<file path="src/rtl/div_check_seq.sv">
// Digit-serial BCD divisibility checker (divide-by-11 or divide-by-3).
// Walks the operand MSD-first, one digit per clock, and hands off a registered result.
module div_check_seq #(
    parameter int NDIG = 4
) (
    input  logic              clk,
    input  logic              rst_n,
    input  logic              in_valid,
    output logic              in_ready,
    input  logic [4*NDIG-1:0] in_digits,
    input  logic              in_div11,
    output logic              out_valid,
    input  logic              out_ready,
    output logic              out_div,
    output logic [3:0]        out_rem,
    output logic              out_err,
    output logic              busy,
    output logic [7:0]        pass_cnt,
    output logic [1:0]        dbg_state
);

    // Handshakes: a transfer happens on a rising edge where valid && ready are both high.
    // in_ready and out_valid are pure state decodes, so neither depends on the opposite side.

    localparam int IW = (NDIG > 1) ? $clog2(NDIG) : 1;

    typedef enum logic [1:0] {
        IDLE = 2'd0,
        RUN  = 2'd1,
        DONE = 2'd2
    } state_t;

    state_t            state;
    logic [4*NDIG-1:0] digits;
    logic              div11;
    logic [IW-1:0]     idx;
    logic [3:0]        res;
    logic              err;

    logic [3:0]        d;
    logic [6:0]        acc;
    logic [3:0]        nxt_res;
    logic              nxt_err;

    // Residue step: (10*res + d) mod M; acc tops out at 10*10+15 = 115.
    always_comb begin
        d       = digits[{idx, 2'b00} +: 4];
        acc     = 7'd10 * {3'b000, res} + {3'b000, d};
        nxt_res = div11 ? 4'(acc % 7'd11) : 4'(acc % 7'd3);
        nxt_err = err | (d > 4'd9);
    end

    always_ff @(posedge clk or negedge rst_n) begin
        if (!rst_n) begin
            state    <= IDLE;
            digits   <= '0;
            div11    <= 1'b0;
            idx      <= '0;
            res      <= '0;
            err      <= 1'b0;
            out_div  <= 1'b0;
            out_rem  <= '0;
            out_err  <= 1'b0;
            pass_cnt <= '0;
        end else begin
            case (state)
                IDLE: begin
                    if (in_valid) begin
                        digits <= in_digits;
                        div11  <= in_div11;
                        res    <= '0;
                        err    <= 1'b0;
                        idx    <= IW'(NDIG - 1);
                        state  <= RUN;
                    end
                end
                RUN: begin
                    res <= nxt_res;
                    err <= nxt_err;
                    if (idx == '0) begin
                        out_div <= (nxt_res == 4'd0) && !nxt_err;
                        out_rem <= nxt_res;
                        out_err <= nxt_err;
                        state   <= DONE;
                    end else begin
                        idx <= idx - 1'b1;
                    end
                end
                DONE: begin
                    if (out_ready) begin
                        if (out_div) pass_cnt <= pass_cnt + 8'd1;
                        state <= IDLE;
                    end
                end
                default: state <= IDLE;
            endcase
        end
    end

    assign in_ready  = (state == IDLE);
    assign out_valid = (state == DONE);
    assign busy      = (state != IDLE);
    assign dbg_state = state;

endmodule

</file>
<file path="config.mk">
export PLATFORM = asap7
export DESIGN_NAME = div_check_seq
export DESIGN_NICKNAME = d
export VERILOG_FILES = /design/src/rtl/div_check_seq.sv
export SDC_FILE = /design/constraint.sdc
export NUM_CORES = 1
export LEC_CHECK = 0
export ABC_AREA = 1
export BUFFER_PORTS_ARGS = -buffer_cell BUFx2_ASAP7_75t_R
export CELL_PAD_IN_SITES_DETAIL_PLACEMENT = 0
export CELL_PAD_IN_SITES_GLOBAL_PLACEMENT = 1
export CORE_MARGIN = 1.5
export CORE_UTILIZATION = 51
export CORNER = BC
export CTS_CLUSTER_DIAMETER = 5
export DETAILED_ROUTE_END_ITERATION = 16
export GPL_ROUTABILITY_DRIVEN = 1
export HOLD_SLACK_MARGIN = 8.0
export PLACE_DENSITY = 0.84
export SYNTH_ARGS = -nofsm -noshare
export SYNTH_HDL_FRONTEND = slang
export SYNTH_SLANG_ARGS = --single-unit
</file>
<file path="constraint.sdc">
# times in ps, capacitances in fF
create_clock -name clk -period 1210 [get_ports clk]
set_clock_uncertainty 5 [all_clocks]
set_input_delay 242 -clock clk [delete_from_list [all_inputs] [get_ports clk]]
set_output_delay 242 -clock clk [all_outputs]
set_load 2 [all_outputs]
</file>
==> results of run 1 <==
worst max-delay path: stages, from the launching register on:
cell and delay (ps):
DFFASRHQNx1 100, INVx8 18, NOR2x1 12, OAI21x1 11
NAND2x1 19, NOR2x1 17, AOI21x1 24, NAND2x1 13
XOR2x2 31, NAND2x2 17, INVx2 7, OAI21x1 16
AOI21x1 12, OAI21x1 18, NOR2x1 16, OAI21x1 14
AOI21x1 17, OAI21x1 19, XOR2x2 33, AOI21x1 13
OAI21x1 23, XOR2x1 31, XOR2x2 33, NOR2x1 10
NOR2x1 16, NAND2x1 10, OAI21x1 9
per-stage QoR:
stage          util, %  setup slack (ps)  instance area, sq um  hold slack (ps)  instances
2_1_floorplan        -             706.9                 48.68            35.83        398
5_1_grt          58.81             596.3                 53.11            40.22        506
3_3_place_gp     58.11             637.2                 52.49            36.91        498
6_report         58.81             625.2                 53.11            39.08        506
4_1_cts          58.81             625.1                 53.11            38.63        506
3_5_place_dp     58.11             629.2                 52.49            38.02        498
registers in the layout, indices dropped and copies added (netlist names):
name,flops
res,4
digits,16
idx,2
out_div,1
dbg_state,2
pass_cnt,8
err,1
div11,1
out_err,1
out_rem,4
routing by layer:
metal	wire length (microns)	GRT usage (%)	vias to the layer above
M7	0	0	-
M6	0	0	0
M5	30	1.920	0
M4	55	1.989	29
M3	389	12.53	115
M2	291	13.60	1675
M1	-	-	1253
layout make-up:
cell class | count | share of cell area (%)
multi-input cells | 251 | 52.59
flip-flops and latches | 40 | 28.55
repair buffers | 39 | 5.353
inverters | 58 | 5.188
well taps | 70 | 3.843
tie cells | 40 | 3.294
clock buffers | 5 | 0.6862
clock inverters | 3 | 0.4941
synthesized netlist by cell type (2+ instances only):
| master | n |
|---|---|
| AO21x1 | 16 |
| BUFx2 | 4 |
| NAND2x1 | 49 |
| AOI211x1 | 2 |
| NOR3x1 | 5 |
| OA21x2 | 17 |
| DFFASRHQNx1 | 40 |
| OR4x1 | 3 |
| OAI21x1 | 27 |
| INVx1 | 52 |
| NAND2x2 | 8 |
| AND3x1 | 9 |
| NOR2x1 | 34 |
| AND2x2 | 6 |
| INVx2 | 4 |
| OAI22x1 | 3 |
| NAND3x1 | 9 |
| AOI21x1 | 32 |
| XOR2x2 | 24 |
| BUFx3 | 2 |
how the worst max path moves through the flow:
stage,cells past startpoint,end,start
after floorplan,27,out_div$_DFFE_PN0P_,idx[0]$_DFFE_PN0P_
after global placement,27,out_div$_DFFE_PN0P_,idx[0]$_DFFE_PN0P_
after detailed placement,27,out_div$_DFFE_PN0P_,idx[0]$_DFFE_PN0P_
after CTS,27,out_div$_DFFE_PN0P_,idx[0]$_DFFE_PN0P_
after global routing,28,out_div$_DFFE_PN0P_,idx[0]$_DFFE_PN0P_
final,26,out_div$_DFFE_PN0P_,idx[0]$_DFFE_PN0P_
cell families after synthesis:
group           count (synthesis)
simple gates                  126
compound gates                 98
buf+inv                        67
flops                          40
xor+xnor                       26
fa+ha+maj                       1
other cells                     1
==> summary.md, run 1 <==
| Metric | Value |
|---|---|
| Warnings from Yosys | 1 |
| Post-synth top area share | ~32% |
| Biggest area consumer among synthesized cells | DFFASRHQNx1 |
| Post-synthesis xor/xnor area fraction | 8.908% |
| CTS Sinks | 40 |
| Register area | 15.16 sq um |
| R2R depth | 26 |
| Fillcell total | between 500 and 600 |
| Die Span X | 12.60 microns |
| CP Launch Type | register |
| Setup TNS | 0 ps |
| Final period util | about half |
| I/O Buffers | 39 |
| Synth Flop Type | DFFASRHQNx1 |
| Syn avg cell area | 0.1309 sq um |
| Die area | 158.7 sq um |
| Initial Util | 52.01% |
| HP Class | reg -> reg |
| Tot GR Track Use | just over 6% |
| CP Max Fanout | 16 |
| TritonRoute pass-1 iters | 2 |
| Cts repair resizes | 0 |
| Min-delay src | err$_DFFE_PN0P_ |
| Outcome | completed |
| Required time of the critical path | 1234 ps |
| Yosys reg bits | 40 |
| Count of final setup violators | 0 |
| CTS H-tree depth | 2 |
| Footprint of the multi-input gates | about 28 sq um |
| CTS Buf Count | 5 |
| Routed len/inst | 1.516 microns |
| Final Hold Viols | 0 |
| Post-Syn Area | 46.98 sq um |
| Main combinational cell family by area after synthesis | simple AND/OR/NAND/NOR gates |
| Yosys cell types | 33 |
| Final wirelength | 767 microns |
| Post-DRT Antenna Nets | 0 |
| Hold buffers post-CTS | 0 |
| Compound-Gate Fraction of Synth Area | 23.25% |
| Syn Inst Count | roughly 360 |
| Fmax | about 1700 MHz |
| Hold path cells | 1 |
| Root buf cell | BUFx2 |
| Worst-Skew Late Latency | 42 ps |
| First-pass GRT wire length | 1.342 mm |
| Total setup buffers inserted after CTS | 0 |
| Area delta synth->final | 13.07% |
| # IOs | 40 |
| Die Span Y | between 10 and 15 microns |
| Largest net degree at the start of global routing | 41 |
| Setup crit end kind | register |
| CTS Buffer Depth | 2 |
| Synth area leaders | DFFASRHQNx1 32%, NAND2x1 9.1%, XOR2x2 8.2% |
| Ant. Diodes | 0 |
| Reg-to-reg slack, setup | 625 ps |
| 1st-iter DRT viols | 60 |
| Reg-to-reg critical path startpoint | idx[0]$_DFFE_PN0P_ |
| GPL Wtd Cong | 0.5292 |
| CP Data Arrival Time | slightly above 600 ps |
| Number of global-route vias before repair | 3038 |
| Hold Path End | err$_DFFE_PN0P_ |
| Core Region | between 90 and 100 sq um |
| Final min period | 584.8 ps |
| Fin nets | around 460 |
| Number of max-cap violations | 0 |
| Share of cells above drive strength 1 | 25.46% |
| Placed wire-length estimate | 625.5 microns |
| Kind of critical path | reg -> reg |
| Clk slew on worst S/H paths | 32 ps |
| Simple-gate portion of the synthesized area | 26.88% |
| RSZ-0062 raised after global routing | false |
| Post-synth ARST share | 100.0% |
| Fin. max-slew vios | 0 |
| Adder-Cell Fraction of Synth Area | less than 1% |
| Commonest non-fill, non-tap cell in the layout | INVx1 |
| Sequential share of the synthesized area | 32.28% |
| TritonCTS clock tree | done |
| Via total after detailed routing | approximately 3000 |
| Worst R2R End | out_div$_DFFE_PN0P_ |
| Relative max-transition margin | 33.88% |
| Drt drc | 0 |
| Commonest cells after routing, fill and taps aside | 52 x INVx1, 49 x NAND2x1, 44 x BUFx2, 40 x DFFASRHQNx1, 40 x TIEHIx1 |
| Vias per cell | around 6.1 |
| Grt total ovfl | 0 |
| Slew at the pin closest to its max-slew limit | 211.6 ps |
| FP Rows | 35 |
Power of run 1 is left out: the tool's default activity adds up to more than one toggle a clock period on the data nets, which glitch-free logic cannot reach.
==> run 2: changes to the inputs <==
--- a/config.mk
+++ b/config.mk
@@ -10,13 +10,13 @@
 export CELL_PAD_IN_SITES_DETAIL_PLACEMENT = 0
 export CELL_PAD_IN_SITES_GLOBAL_PLACEMENT = 1
 export CORE_MARGIN = 1.5
-export CORE_UTILIZATION = 51
+export CORE_UTILIZATION = 47
 export CORNER = BC
 export CTS_CLUSTER_DIAMETER = 5
 export DETAILED_ROUTE_END_ITERATION = 16
 export GPL_ROUTABILITY_DRIVEN = 1
 export HOLD_SLACK_MARGIN = 8.0
-export PLACE_DENSITY = 0.84
+export PLACE_DENSITY = 0.79
 export SYNTH_ARGS = -nofsm -noshare
 export SYNTH_HDL_FRONTEND = slang
 export SYNTH_SLANG_ARGS = --single-unit
==> constraint.sdc (replaced) <==
# times in ps, capacitances in fF
create_clock -name clk -period 560 [get_ports clk]
set_clock_uncertainty 5 [all_clocks]
set_input_delay 112 -clock clk [delete_from_list [all_inputs] [get_ports clk]]
set_output_delay 112 -clock clk [all_outputs]
set_load 2 [all_outputs]
==> run 2 against run 1 <==
Compared with the run above: sequential share of layout area down 0.76 points; final area grew 2.7%; non-clock buffer count up 14; count of clock-buffer cells in the layout increased by 1; worst setup slack worse by 600 ps; register-to-register slack got worse by 600 ps; worst hold slack worse by 0.22 ps; global-route usage about the same; critical endpoint unchanged.
==> summary.md, run 2 (same netlist as run 1, synthesis figures left out) <==
| Metric | Value |
|---|---|
| HP Class | reg -> reg |
| Hold path cells | 1 (unchanged) |
| Number of global-route vias before repair | 3052 (+0.46%) |
| Reg with most FFs | digits |
| Tot GR Track Use | 6.142% (-0.029 points) |
| Worst-Skew Late Latency | 41 ps (about the same) |
| Min-delay src | err$_DFFE_PN0P_ |
| M4 layer wire length in the routed design | 49 microns (-11%) |
| Fin. max-slew vios | 0 (unchanged) |
| Root buf cell | BUFx2 |
| Max FFs per register | 16 (unchanged) |
| Share of cells above drive strength 1 | 28.00% (+2.5 points) |
| Routed M3 length | 423 microns (+8.7%) |
| Final period util | 96.27% (+48 points) |
| CTS Buffer Depth | 2 (unchanged) |
| Routed len/inst | 1.557 microns (+2.7%) |
| Leading registers by flop count | digits x16, pass_cnt x8 |
| TritonCTS clock tree | done |
| Die Span Y | 13.00 microns (+3.2%) |
| Commonest non-fill, non-tap cell in the layout | INVx1 |
| Post-DRT Antenna Nets | 0 (unchanged) |
| CP peak stage delay | 46 ps (-54 ps) |
| Fin nets | 471 (+3.1%) |
| Final wirelength | 813 microns (+6.0%) |
| M2 WL | 312 microns (+7.2%) |
| Placed wire-length estimate | 652.5 microns (+4.3%) |
| Slew at the pin closest to its max-slew limit | 215.4 ps (+3.800 ps) |
| Reg-to-reg critical path startpoint | idx[0]$_DFFE_PN0P_ |
| GPL Wtd Cong | 0.5158 (-2.5%) |
| First-pass GRT wire length | 1.377 mm (+2.6%) |
| Ant. Diodes | 0 (unchanged) |
| Grt total ovfl | 0 (unchanged) |
| TritonRoute pass-1 iters | 2 (unchanged) |
| Fmax | 1855 MHz (+8.5%) |
| Slowest cell on crit path | DFFASRHQNx1 |
| Die Span X | 13.00 microns (+3.2%) |
| Crit path max-delay family | simple AND/OR/NAND/NOR gates |
| R2R depth | 29 (+12%) |
| Via total after detailed routing | 3135 (+2.1%) |
| Relative max-transition margin | 32.69% (-1.2 points) |
| Crit path depth | 29 (+12%) |
| Final min period | 539.1 ps (-45.69 ps) |
| Outcome | completed |
| CTS H-tree depth | 2 (unchanged) |
| Final Hold Viols | 0 (unchanged) |
| Core Region | 96.58 sq um (+6.9%) |
| WP buf/inv | 6 (+4) |
| Required time of the critical path | 583 ps (-651 ps) |
| Clk slew on worst S/H paths | 30 ps (-2 ps) |
| CP Max Fanout | 16 (unchanged) |
| Kind of critical path | reg -> reg |
| CTS Buf Count | 5 (unchanged) |
| CTS Sinks | 40 (unchanged) |
| Area delta synth->final | 16.14% |
| Worst R2R End | out_div$_DFFE_PN0P_ |
| # IOs | 40 (unchanged) |
| Vias per cell | 6.006 (-1.1%) |
| Setup crit end kind | register |
| Initial Util | 48.64% (-3.4 points) |
| Reg-to-reg slack, setup | 21 ps (-604 ps) |
| Largest net degree at the start of global routing | 41 (unchanged) |
| Hold Slack | 38.86 ps (-0.2165 ps) |
| Hold Path End | err$_DFFE_PN0P_ |
| Number of max-cap violations | 0 (unchanged) |
| CP Launch Type | register |
| Count of final setup violators | 0 (unchanged) |
| CP Data Arrival Time | 562 ps (-46 ps) |
| Drt drc | 0 (unchanged) |
| FP Rows | 36 (+2.9%) |
| I/O Buffers | 39 (unchanged) |
| 1st-iter DRT viols | 29 (-52%) |
| Die area | 168.9 sq um (+6.5%) |
| Commonest cells after routing, fill and taps aside | 52 x INVx1, 49 x NAND2x1, 44 x BUFx2, 40 x DFFASRHQNx1, 40 x TIEHIx1 |
[run 2: stage by stage]
stage / cell area [sq um] / setup TNS (ps) / setup slack, ps / cells / util, %
after global routing: 54.56 / -1.416 / -1.416 / 522 / 56.49
after detailed placement: 52.78 / 0 / 18.82 / 502 / 54.65
final: 54.56 / 0 / 20.91 / 522 / 56.49
after global placement: 52.78 / 0 / 26.61 / 502 / 54.65
after floorplan: 48.68 / 0 / 56.86 / 398 / -
after CTS: 53.49 / 0 / 15.28 / 510 / 55.39
[run 2: worst max path at each step]
stage,from,endpoint
after floorplan,idx[0]$_DFFE_PN0P_,out_div$_DFFE_PN0P_
after global placement,idx[0]$_DFFE_PN0P_,out_div$_DFFE_PN0P_
after detailed placement,idx[0]$_DFFE_PN0P_,out_div$_DFFE_PN0P_
after CTS,idx[0]$_DFFE_PN0P_,out_div$_DFFE_PN0P_
after global routing,idx[0]$_DFFE_PN0P_,out_div$_DFFE_PN0P_
final,idx[0]$_DFFE_PN0P_,out_div$_DFFE_PN0P_
[run 2: layer usage]
| metal | track usage (%) | part of all wire (%) | vias to the layer above |
|---|---|---|---|
| M4 | 2.049 | 6.0 | 32 |
| M2 | 13.07 | 38 | 1720 |
| M7 | 0 | 0 | - |
| M1 | - | - | 1280 |
| M6 | 0 | 0 | 0 |
| M5 | 1.763 | 3.6 | 0 |
| M3 | 12.92 | 52 | 103 |
[run 2: area by class of cell]
type / count / area, sq um
Clock inverter: 2 / 0.1750
Tie cell: 40 / 1.750
Multi-Input combinational cell: 251 / 27.95
Sequential cell: 40 / 15.16
Inverter: 58 / 2.756
Timing Repair Buffer: 53 / 4.126
Fill cell: 576 / 42.02
Tap cell: 72 / 2.100
Clock buffer: 6 / 0.5395
[run 2: repair_timing]
| action | 4_1_cts | 5_1_grt |
|---|---|---|
| hold buffers | 0 | 0 |
| endpoints found under the setup margin | 0 | 3 |
| setup buffers | 0 | 12 |
| gates resized for setup | 0 | 1 |
Power of run 2 is left out for the same reason.
